**src/rtl/btn_event_pkg.sv**
```systemverilog
// rtl/btn_event_pkg.sv - shared types and tick helpers for the button gesture controller
package btn_event_pkg;

  typedef enum logic [2:0] {
    IDLE,
    PRESS1,
    WAIT2,
    PRESS2,
    HOLD
  } state_t;

  typedef enum logic [1:0] {
    EVT_SINGLE,
    EVT_DOUBLE,
    EVT_LONG,
    EVT_REPEAT
  } evt_code_t;

  // Convert a duration in milliseconds to clock ticks.
  function automatic int ms_to_ticks(input int clk_hz, input int ms);
    return clk_hz / 1000 * ms;
  endfunction

  // Largest of three tick counts, used to size the shared timer.
  function automatic int max3(input int a, input int b, input int c);
    int m;
    m = (a > b) ? a : b;
    return (m > c) ? m : c;
  endfunction

endpackage

```
**src/rtl/btn_event_slot.sv**
```systemverilog
// rtl/btn_event_slot.sv - one-deep valid/ready event holding register with drop pulse
import btn_event_pkg::*;

module btn_event_slot (
  input  logic      clk,
  input  logic      reset_n,
  input  logic      load_i,
  input  evt_code_t code_i,
  output logic      valid_o,
  output evt_code_t code_o,
  input  logic      ready_i,
  output logic      drop_o
);

  logic      valid_q;
  evt_code_t code_q;
  logic      drop_q;

  // Load when empty or being drained this cycle; otherwise keep the older event and flag the loss.
  always_ff @(posedge clk or negedge reset_n) begin
    if (!reset_n) begin
      valid_q <= 1'b0;
      code_q  <= EVT_SINGLE;
      drop_q  <= 1'b0;
    end else begin
      drop_q <= load_i && valid_q && !ready_i;
      if (load_i && (!valid_q || ready_i)) begin
        valid_q <= 1'b1;
        code_q  <= code_i;
      end else if (valid_q && ready_i) begin
        valid_q <= 1'b0;
      end
    end
  end

  assign valid_o = valid_q;
  assign code_o  = code_q;
  assign drop_o  = drop_q;

endmodule

```
**src/rtl/btn_event_ctrl.sv**
```systemverilog
// rtl/btn_event_ctrl.sv - single/double/long-press classifier; BTN_EVENT_AUTO_REPEAT_EN adds hold repeat
import btn_event_pkg::*;

module btn_event_ctrl #(
  parameter int CLK_HZ    = 100_000_000,
  parameter int LONG_MS   = 600,
  parameter int DOUBLE_MS = 250,
  parameter int REPEAT_MS = 150
) (
  input  logic       clk,
  input  logic       reset_n,
  input  logic       btn_db,
  output logic       evt_valid,
  output logic [1:0] evt_code,
  input  logic       evt_ready,
  output logic       evt_drop,
  output logic       busy
);

  localparam int LONG_T = ms_to_ticks(CLK_HZ, LONG_MS);
  localparam int DBL_T  = ms_to_ticks(CLK_HZ, DOUBLE_MS);
  localparam int RPT_T  = ms_to_ticks(CLK_HZ, REPEAT_MS);
  localparam int MAX_T  = max3(LONG_T, DBL_T, RPT_T);
  localparam int TW     = $clog2(MAX_T) + 1;

  // A timeout compare at T-1 needs at least two ticks to be meaningful.
  if (LONG_T < 2 || DBL_T < 2 || RPT_T < 2) begin : g_bad_ticks
    $error("btn_event_ctrl: every tick constant must be at least 2");
  end

  state_t          state_q, state_d;
  logic [TW-1:0]   timer_q, timer_d;
  logic            btn_q;
  logic            rise, fall;
  logic            emit;
  logic            timer_clr;
  evt_code_t       emit_code;
  evt_code_t       slot_code;

  assign rise = btn_db & ~btn_q;
  assign fall = ~btn_db & btn_q;

  // Previous button level; resets high so a button held through reset needs a release first.
  always_ff @(posedge clk or negedge reset_n) begin
    if (!reset_n) btn_q <= 1'b1;
    else          btn_q <= btn_db;
  end

  // State and timer registers.
  always_ff @(posedge clk or negedge reset_n) begin
    if (!reset_n) begin
      state_q <= IDLE;
      timer_q <= '0;
    end else begin
      state_q <= state_d;
      timer_q <= timer_d;
    end
  end

  // Gesture next-state and event emission; edges win over same-cycle timeouts.
  always_comb begin
    state_d   = state_q;
    emit      = 1'b0;
    emit_code = EVT_SINGLE;
    timer_clr = 1'b0;
    case (state_q)
      IDLE: if (rise) state_d = PRESS1;
      PRESS1: begin
        if (fall) begin
          state_d = WAIT2;
        end else if (timer_q == TW'(LONG_T - 1)) begin
          state_d   = HOLD;
          emit      = 1'b1;
          emit_code = EVT_LONG;
        end
      end
      WAIT2: begin
        if (rise) begin
          state_d = PRESS2;
        end else if (timer_q == TW'(DBL_T - 1)) begin
          state_d   = IDLE;
          emit      = 1'b1;
          emit_code = EVT_SINGLE;
        end
      end
      PRESS2: begin
        if (fall) begin
          state_d   = IDLE;
          emit      = 1'b1;
          emit_code = EVT_DOUBLE;
        end
      end
      HOLD: begin
        if (fall) begin
          state_d = IDLE;
        end
`ifdef BTN_EVENT_AUTO_REPEAT_EN
        else if (btn_db && timer_q == TW'(RPT_T - 1)) begin
          emit      = 1'b1;
          emit_code = EVT_REPEAT;
          timer_clr = 1'b1;
        end
`endif
      end
      default: state_d = IDLE;
    endcase
  end

  // Timer restarts on any state entry or repeat, otherwise counts up and saturates.
  always_comb begin
    timer_d = timer_q;
    if (state_d != state_q || timer_clr) timer_d = '0;
    else if (timer_q != '1)              timer_d = timer_q + TW'(1);
  end

  btn_event_slot u_slot (
    .clk     (clk),
    .reset_n (reset_n),
    .load_i  (emit),
    .code_i  (emit_code),
    .valid_o (evt_valid),
    .code_o  (slot_code),
    .ready_i (evt_ready),
    .drop_o  (evt_drop)
  );

  assign evt_code = slot_code;
  assign busy     = (state_q != IDLE);

endmodule

```
**config.mk**
```make
export PLATFORM = ihp-sg13g2
export DESIGN_NAME = btn_event_ctrl
export DESIGN_NICKNAME = d
export VERILOG_FILES = /design/src/rtl/btn_event_pkg.sv /design/src/rtl/btn_event_slot.sv /design/src/rtl/btn_event_ctrl.sv
export SDC_FILE = /design/constraint.sdc
export NUM_CORES = 1
export LEC_CHECK = 0
export ABC_AREA = 0
export BUFFER_PORTS_ARGS = -buffer_cell sg13g2_buf_4
export CAP_MARGIN = 20
export CORE_ASPECT_RATIO = 1.2
export CORE_UTILIZATION = 50
export DETAILED_ROUTE_END_ITERATION = 10
export PLACE_DENSITY = 0.74
export SLEW_MARGIN = 20
export SYNTH_ARGS = -nofsm -noshare
export SYNTH_HDL_FRONTEND = slang
export SYNTH_HIERARCHICAL = 1
export SYNTH_SLANG_ARGS = --single-unit
```
**constraint.sdc**
```tcl
create_clock -name clk -period 1.85 [get_ports clk]
set_input_delay 0 -clock clk [delete_from_list [all_inputs] [get_ports clk]]
set_output_delay 0 -clock clk [all_outputs]
set_load 0.05 [all_outputs]
```
# Word-level counts from Yosys, hierarchy flattened
# Cells that the tools add are included.
# totals
ff_bits	35
inputBits	4
out_inout_bits	5
elab_cells	52
# classes
n_addsub	1
eq_ne	8
mux	21
n_bitwise	4
n_reduce_logical	12
# ops
operator	n
$mux 27	2
$add 27x1->27 const B	1
$eq 27x25->1 const B	1
$eq 27x26->1 const B	1
$ne 27x27->1 const B	1
$mux 3	6
$pmux 3 s4	1
$mux 1	8
$eq 3x2->1 const B	2
$logic_and 1x1->1	4
$mux 2	2
$pmux 2 s2	1
$reduce_bool 2->1	2
$eq 3x1->1 const B	1
$eq 3x3->1 const B	1
$logic_not 3->1	1
$ne 3x3->1	1
$pmux 1 s3	1
$reduce_bool 3->1	1
$and 1x1->1	2
$logic_not 1->1	2
$not 1->1	2
$reduce_or 2->1	1
$logic_or 1x1->1	1

# Depth between registers and ports, before layout
# Gate-level depths: netlist of run 1.
# logic_depth
depth_word	6
depth_mapped	8
mapped_depth_nobuf	7

# Cells and area by module
# Netlist of run 1, hierarchy kept.
# by_module_without_submodules
mod	n_inst	cells_per_inst	area_per_inst_um2
btn_event_ctrl	1	214	3465.5
btn_event_slot	1	11	277.6

# Worst setup path after synthesis of run 1
# No wires, ideal clock.
# synth_timing
path_type	reg2reg
from	reg timer_q[0]
to	reg timer_q[22]
setup_time_ns	0.130
arrival_time_ns	1.165
required_time_ns	1.720
path_slack_ns	0.555
path_stages_with_launch	8
path_buffers	2
synth_period_minus_slack_ns	1.295
path_cell_list	dfrbpq_1 > nand4_1 > buf_2 > or4_1 > buf_1 > nor4_1 > mux2_1 > nor3_1
# synth_via
elab_chain_len	6
elab_cells_between_ends	13
cone_classes	add/sub: 1; eq/ne: 4; mux: 7; reduce/logical: 1
# synth_rtl
item	line	rtl
from (decl)	btn_event_ctrl.sv:32	logic [TW-1:0] timer_q, timer_d;
from (signal assigned)	btn_event_ctrl.sv:56	timer_q <= timer_d;
$eq 27x26->1 or $eq 27x25->1 (tied branches)	btn_event_ctrl.sv:71, btn_event_ctrl.sv:80	
$mux 3, on equally long branches	btn_event_ctrl.sv:71, btn_event_ctrl.sv:80	
$mux 3, on equally long branches	btn_event_ctrl.sv:69, btn_event_ctrl.sv:78	
$pmux 3 s4	btn_event_ctrl.sv:66	case (state_q)
$ne 3x3->1	btn_event_ctrl.sv:112	if (state_d != state_q || timer_clr) timer_d = '0;
$mux 27 or $reduce_bool 2->1 (tied branches)	-	
# Several ways; a longest one is shown, not always the timed one. The select of a mux whose other input is x is not followed.
# A chain may end at the register's enable or synchronous reset.

# Worst setup path after layout of run 1
# layout_timing
from	reg timer_q[0]
to	reg timer_q[25]
# The elaborated chain is that of the path after synthesis.

==> impl_metrics.toml, run 1 <==
[critical_path]
arrival_ns = 1.78
r2r_setup_slack_ns = 0.16
cp.required_ns = 1.95
end_kind = "flop"
worstSetupStartpointType = "flop"
rr_worst_depth = 8
critPathLaunch = "timer_q[0]"
rr_endpoint = "timer_q[25]"
r2r-start = "timer_q[0]"
setup.worst_path.class = "flop to flop"
crit_path_end = "timer_q[25]"
critPathMaxFanout = 8

[placement]
gp_congestion = 0.496
dpl.hpwl_um = 4790
placed_area_um2 = 3880
dp_slack_ns = 0.206
port-buffer-count = 8
placed_cells = 243

[clock_tree]
cts.sinks = 35
cts_buffer_depth = 2
clock_latency_ns = 0.22
cts-root-buf = "buf_4"
cts-buffers-inserted = 9
htreeDepth = 3
cts.clk_slew.worst_paths_ns = 0.04
cts_tree = "built"

[sta]
hold_ws_ns = 0.283
worst_slew_pin_slew_ns = 0.331
finalCritPeriodShare_pct = 91.2
drv_fanout = 0
skew_ns = 0.00304
clock.fmax_ghz = 0.593
finalSetupTns_ns = 0
finalCriticalPeriod_ns = 1.69
grt_setup_unrepaired = "no"
hold_viol = 0
setup_violations = 0
timing.slew.headroom_pct = 86.8
drv_slew = 0
setup_slack_ns = 0.163

[synthesis]
netlist.top_cell.by_area = "dfrbpq_1"
synth_seq_cells = 35
synth_cell_type_count = 34
ys_seq_area_share_pct = 45.8
synth_top_area_share_pct = 45.8
postSynthAreaPerCell_um2 = 16.6
synth_area_um2 = 3740
ys_top_cells_by_area = "dfrbpq_1 46%, nor4_1 4.1%, a21oi_2 3.9%"
syn_nets = 229
synth_most_common_cell = "dfrbpq_1"
netlist_instances = 225
ys.flop_type = "dfrbpq_1"
synthTopCellsByCount = "35 x dfrbpq_1, 16 x nand2_1, 14 x nor4_1, 12 x nor2_1"
yosysWarnings = 4

[detailed_routing]
dr.pass1.iters = 4
via_per_inst = 7.00
drt_iter0_markers = 158
drc = 0
ant_nets = 0
num_vias = 1820
wirelength_um = 6350
wl_per_cell_um = 24.4

[grt]
grt_pass1_wl_um = 10600
grt_use_metal3_pct = 9.90
use_metal2_pct = 15.5
antenna_found_initial = 0
busiest_layer = "Metal2"
track_usage_pct = 6.41
first_global_vias = 1788
gr-total-overflow = 0
metal4_usage_pct = 0.821
grt_max_degree = 9

[floorplanning]
dieArea_um2 = 14800
num_tap_cells = 0
start_util_pct = 52.4
die_w_um = 114
io_pins = 9
coreArea_um2 = 7140
num_rows = 24
die_h_um = 130

[power_and_ir_drop]
p_sw_share_pct = 19.0
clkPwrFrac_pct = 21.3
pwr_density_cell_nw_per_um2 = 415
p_switching_mw = 0.323
intPower_mw = 1.37
p_leak_nw = 209
power.total_mw = 1.70
p_comb_share_pct = 11.9
pwr-share-seq_pct = 66.8
peakVddDrop_mv = 3.63

[layout]
final_area_um2 = 4080
fin_util_pct = 57.2
antennaDiodeCount = 0
fin_cells = 260
fin_nets = 261
area_growth_pct = 9.06
drive_gt1_share_pct = 13.8

[min_path]
min_path_type = "primary input to flop"
min_path_cells = 3

[flow_run]
drv_cap = 0

[status]
status = "finished, final reports clean"
==> final cells by class <==
cell class | instances | area [um^2]
inverter | 11 | 59.9
multi-input combinational | 168 | 1830
sequential | 35 | 1710
fill | 397 | 3060
clock inverter | 5 | 27.2
timing repair buffer | 32 | 321
clock buffer | 9 | 131
==> critical path, stage by stage, from the launching register on <==
cell,delay (ns)
dfrbpq_1,0.24
nand4_1,0.15
buf_1,0.17
nor3_2,0.19
nand4_1,0.20
o21ai_1,0.17
buf_2,0.17
buf_1,0.19
nor4_1,0.08
==> sequential cells by signal, summed over array words and instances (netlist names) <==
register and count:
btn_q 1, state_q 3, timer_q 27, u_slot/code_o 2, u_slot/drop_o 1, u_slot/valid_o 1
==> cells by family after synthesis <==
family,share of synthesized area (%)
AND/OR/NAND/NOR,29.1
buffers and inverters,5.33
XOR/XNOR,5.04
multiplexers,1.45
AO/OA/AOI/OAI,13.3
flip-flops,45.8
==> power groups by stage <==
stage          logic (mW)  clock network [mW]  registers (mW)
2_1_floorplan       0.142                   0            1.14
3_3_place_gp        0.198                   0            1.14
3_5_place_dp        0.198                   0            1.14
4_1_cts             0.202               0.375            1.13
5_1_grt             0.218               0.410            1.14
6_report            0.202               0.361            1.13
==> timing repair <==
action                                  4_1_cts  5_1_grt
setup buffers                                 0        0
resized for setup                             0        0
hold buffers                                  3        0
endpoints found under the hold margin         6        0
endpoints found under the setup margin        0        0
==> worst min-delay path by stage <==
stage	to	start	slack (ns)
6_report	btn_q	btn_db	0.28
5_1_grt	btn_q	btn_db	0.26
2_1_floorplan	btn_q	btn_db	0.05
3_3_place_gp	btn_q	btn_db	0.14
4_1_cts	btn_q	btn_db	0.27
3_5_place_dp	btn_q	btn_db	0.14
==> layer usage <==
layer | vias to the layer above | wire length, um
Metal1 | 915 | -
Metal2 | 830 | 3180
Metal3 | 73 | 2690
Metal4 | 2 | 465
Metal5 | - | 24
==> cells in the final DEF, fill, tap and decap left out, drive strengths merged, types with 2 or more instances in the layout <==
cell type / synthesis / routed
a21oi: 21 / 21
nor2b: 2 / 2
o21ai: 8 / 8
nor3: 13 / 13
dlygate4sd3: 0 / 3
nand2: 17 / 17
or2: 6 / 6
mux2: 3 / 3
nand4: 11 / 11
a221oi: 9 / 9
dfrbpq: 35 / 35
buf: 11 / 38
or3: 5 / 5
and2: 6 / 6
xnor2: 8 / 8
and3: 2 / 2
a21o: 3 / 3
nand3: 8 / 8
nor4: 14 / 14
inv: 11 / 16
nand2b: 6 / 6
xor2: 5 / 5
nor2: 13 / 13
and4: 6 / 6
No activity file was read; power rests on OpenSTA's default activity.
==> run 2, diff against run 1 <==
CORE_UTILIZATION = 38   (was 50)
PLACE_DENSITY = 0.6   (was 0.74)
==> impl_metrics.toml, run 2 (same netlist as run 1, synthesis figures left out) <==
[critical_path]
crit_family = "simple AND/OR/NAND/NOR gates"
arrival_ns = 1.79
worstSetupStartpointType = "flop"
r2r_setup_slack_ns = 0.17
path_cells = "nand4_1 -> or3_2 -> nor3_2 -> nand4_1 -> buf_1 -> buf_2 -> a21oi_2"
r2r-start = "timer_q[0]"
setup.worst_path.class = "flop to flop"
crit_top_cell = "nand4_1"
crit_path_end = "timer_q[0]"
slowest_stage = "or3_2"
crit_buf_inv = 2
end_kind = "flop"
critPathMaxStageDelay_ns = 0.27
critPathLaunch = "timer_q[0]"
path_depth = 7
critPathMaxFanout = 8
rr_worst_depth = 7
cp.required_ns = 1.96
rr_endpoint = "timer_q[0]"

[placement]
port-buffer-count = 8
dp_slack_ns = 0.163
placed_cells = 244
dpl.hpwl_um = 4810
gp_congestion = 0.445

[sta]
drv_fanout = 0
finalSetupTns_ns = 0
skew_ns = 0.00503
timing.slew.headroom_pct = 86.5
grt_setup_unrepaired = "no"
finalCritPeriodShare_pct = 90.7
hold_ws_ns = 0.270
hold_viol = 0
worst_slew_pin_slew_ns = 0.337
clock.fmax_ghz = 0.596
setup_violations = 0
drv_slew = 0
setup_slack_ns = 0.171
finalCriticalPeriod_ns = 1.68

[floorplanning]
die_w_um = 126
num_tap_cells = 0
start_util_pct = 39.2
coreArea_um2 = 9550
die_h_um = 144
num_rows = 28
io_pins = 9
dieArea_um2 = 18100

[power_and_ir_drop]
p_leak_nw = 354
peakVddDrop_mv = 3.28
pwr_density_cell_nw_per_um2 = 414

[layout]
largest_reg_flops = 27
fin_nets = 263
top_register = "timer_q"
area_growth_pct = 9.55
drive_gt1_share_pct = 14.5
fin_util_pct = 42.9
final_common_cell = "dfrbpq_1"
final_cell_mix = "35 x dfrbpq_1, 19 x buf_1, 17 x buf_4"
antennaDiodeCount = 0
fin_cells = 262

[min_path]
min_path_type = "primary input to flop"
min_path_cells = 3

[clock_tree]
cts_tree = "built"
cts.clk_slew.worst_paths_ns = 0.04
clock_latency_ns = 0.23
cts.sinks = 35
cts-buffers-inserted = 9
cts-resized-gates = 0
cts_buffer_depth = 2
cts-root-buf = "buf_4"
htreeDepth = 3

[grt]
track_usage_pct = 5.42
antenna_found_initial = 0
first_global_vias = 1761
gr-total-overflow = 0
grt_max_degree = 9
grt_pass1_wl_um = 10500

[detailed_routing]
drc = 0
wirelength_um = 6400
dr.pass1.iters = 4
ant_nets = 0
num_vias = 1744
drt_iter0_markers = 121
via_per_inst = 6.66
wl_per_cell_um = 24.4

[status]
status = "finished, final reports clean"

[flow_run]
drv_cap = 0
==> run 2: changes by cell type in the layout (fill, tap and decap cells not counted), sizes merged <==
cell,previous run,this run
buf,38,40
==> run 2: timing repair <==
item | 4_1_cts | 5_1_grt
endpoints found under the setup margin | 0 | 2
hold endpoints to repair | 7 | 0
setup buffers | 0 | 1
hold buffers | 3 | 0
==> run 2: layout make-up <==
class | count | area [um^2]
fillers | 596 | 5450
multi-input cells | 168 | 1830
flip-flops and latches | 35 | 1710
repair buffers | 34 | 339
clock buffers | 9 | 131
inverters | 11 | 59.9
clock inverters | 5 | 27.2
==> run 2: per-layer routing <==
metal,share of wire [%],track usage [%],vias up,wire length (um)
Metal1,-,-,921,-
Metal4,3.0,0.163,0,193
Metal5,0,0,-,0
Metal3,42,7.92,36,2670
Metal2,55,14.5,787,3540
==> run 2: worst min path at each step <==
stage          slack, ns     to   start
2_1_floorplan       0.05  btn_q  btn_db
3_3_place_gp        0.14  btn_q  btn_db
3_5_place_dp        0.14  btn_q  btn_db
4_1_cts             0.26  btn_q  btn_db
5_1_grt             0.26  btn_q  btn_db
6_report            0.27  btn_q  btn_db
==> run 2: worst min-delay path, cell delays in order <==
cell and delay [ns]:
dlygate4sd3_1 0.35, buf_4 0.10, inv_1 0.03
==> run 2: stage by stage <==
step	power (mW)	area [um^2]
after detailed placement	1.34	3880
after CTS	1.71	4090
after global placement	1.34	3880
final	1.70	4100
after global routing	1.77	4100
after floorplan	1.29	3740
==> run 2: report_power, final <==
part,total (mW),switching (mW),internal [mW]
Sequential,1.14,0.0379,1.10
Combinational,0.196,0.108,0.0877
Clock,0.366,0.180,0.186
==> run 3, diff against run 2 <==
CORE_UTILIZATION = 40   (was 38)
PLACE_DENSITY = 0.62   (was 0.6)
clock period = 1.9 ns   (was 1.85 ns; I/O delays follow)
==> impl_metrics.toml, run 3 (same netlist as run 1, synthesis figures left out) <==
[floorplanning]
start_util_pct = 41.8
dieArea_um2 = 17400
coreArea_um2 = 8960
die_w_um = 123
num_tap_cells = 0
num_rows = 27
die_h_um = 141
io_pins = 9

[layout]
largest_reg_flops = 27
final_common_cell = "dfrbpq_1"
antennaDiodeCount = 0
fin_util_pct = 45.7
final_cell_mix = "35 x dfrbpq_1, 18 x buf_4, 17 x buf_1"
area_growth_pct = 9.45
fill_cells = 568
drive_gt1_share_pct = 14.3
top_register = "timer_q"
fin_nets = 260

[detailed_routing]
num_vias = 1764
drc = 0
routed.top_layer = "Metal4"
via_per_inst = 6.81
dr.pass1.iters = 4
wl_metal2_um = 3670
wirelength_um = 6540
wl_per_cell_um = 25.3
drt_iter0_markers = 134
wl_metal3_um = 2750
ant_nets = 0
routed-wl-metal4_um = 126

[critical_path]
worstSetupStartpointType = "flop"
end_kind = "flop"
critPathLaunch = "timer_q[0]"
setup.worst_path.class = "flop to flop"
r2r-start = "timer_q[0]"
cp.required_ns = 1.99
critPathMaxFanout = 8
arrival_ns = 1.83
r2r_setup_slack_ns = 0.16
rr_worst_depth = 7
rr_endpoint = "timer_q[9]"
crit_path_end = "timer_q[9]"

[clock_tree]
cts.sinks = 35
cts.clk_slew.worst_paths_ns = 0.05
cts-buffers-inserted = 9
cts-resized-gates = 0
cts-root-buf = "buf_4"
clock_latency_ns = 0.23
cts_buffer_depth = 2
cts_tree = "built"
htreeDepth = 3

[status]
status = "finished, final reports clean"

[min_path]
min_path_type = "primary input to flop"
min_path_cells = 3

[grt]
grt_pass1_wl_um = 11000
track_usage_pct = 5.61
antenna_found_initial = 0
first_global_vias = 1807
grt_max_degree = 9
gr-total-overflow = 0

[sta]
finalCriticalPeriod_ns = 1.74
hold_ws_ns = 0.268
grt_setup_unrepaired = "no"
setup_violations = 0
clock.fmax_ghz = 0.573
finalCritPeriodShare_pct = 91.8
hold_viol = 0
skew_ns = 0.00803
drv_fanout = 0
finalSetupTns_ns = 0
drv_slew = 0
timing.slew.headroom_pct = 86.4
worst_slew_pin_slew_ns = 0.341

[placement]
dpl.hpwl_um = 4770
port-buffer-count = 8
gp_congestion = 0.459

[power_and_ir_drop]
clkPwrFrac_pct = 22.2
p_leak_nw = 315
pwr-share-seq_pct = 66.1
peakVddDrop_mv = 3.06
p_switching_mw = 0.332
pwr_density_cell_nw_per_um2 = 407
intPower_mw = 1.34
p_comb_share_pct = 11.7
p_sw_share_pct = 19.9

[flow_run]
drv_cap = 0
-- run 3: through the flow --
stage	power (mW)	instance area, um^2	cells	setup slack [ns]
after CTS	1.68	4070	258	0.174
after detailed placement	1.31	3870	241	0.189
after global routing	1.74	4100	259	0.00578
final	1.67	4100	259	0.156
after floorplan	1.25	3740	225	0.605
after global placement	1.30	3870	241	0.189
-- run 3: power by group through the flow --
stage          logic, mW  registers (mW)  clock network (mW)
6_report           0.195            1.10               0.371
3_3_place_gp       0.188            1.12                   0
4_1_cts            0.196            1.10               0.379
3_5_place_dp       0.191            1.12                   0
2_1_floorplan      0.138            1.11                   0
5_1_grt            0.214            1.11               0.412
-- run 3: area by class of cell --
type | instances | area (um^2) | share of cell area [%]
multi-input combinational | 168 | 1830 | 44.6
sequential | 35 | 1710 | 41.9
timing repair buffer | 31 | 336 | 8.19
clock buffer | 9 | 131 | 3.19
inverter | 11 | 59.9 | 1.46
clock inverter | 5 | 27.2 | 0.664
-- run 3: timing repair --
item                                   in CTS  in global routing
endpoints found under the hold margin       8                  0
hold buffers                                3                  0
setup buffers                               0                  1
setup endpoints to repair                   0                 11
-- run 3: worst min-delay path by stage --
stage,startpoint,endpoint,slack [ns]
final,btn_db,btn_q,0.27
after global routing,btn_db,btn_q,0.24
after CTS,btn_db,btn_q,0.26
after detailed placement,btn_db,btn_q,0.14
after global placement,btn_db,btn_q,0.14
after floorplan,btn_db,btn_q,0.05
-- run 3: per-layer routing --
metal,vias to the layer above,track usage [%]
Metal5,-,0
Metal1,920,-
Metal3,25,7.91
Metal2,819,15.6
Metal4,0,0
-- run 3: critical path: stages, from the launching register on --
cell and delay (ns):
dfrbpq_1 0.24, nand4_1 0.26, buf_1 0.19, nor2_1 0.21, nand4_1 0.28, nor2_2 0.10
buf_1 0.19, a221oi_1 0.13
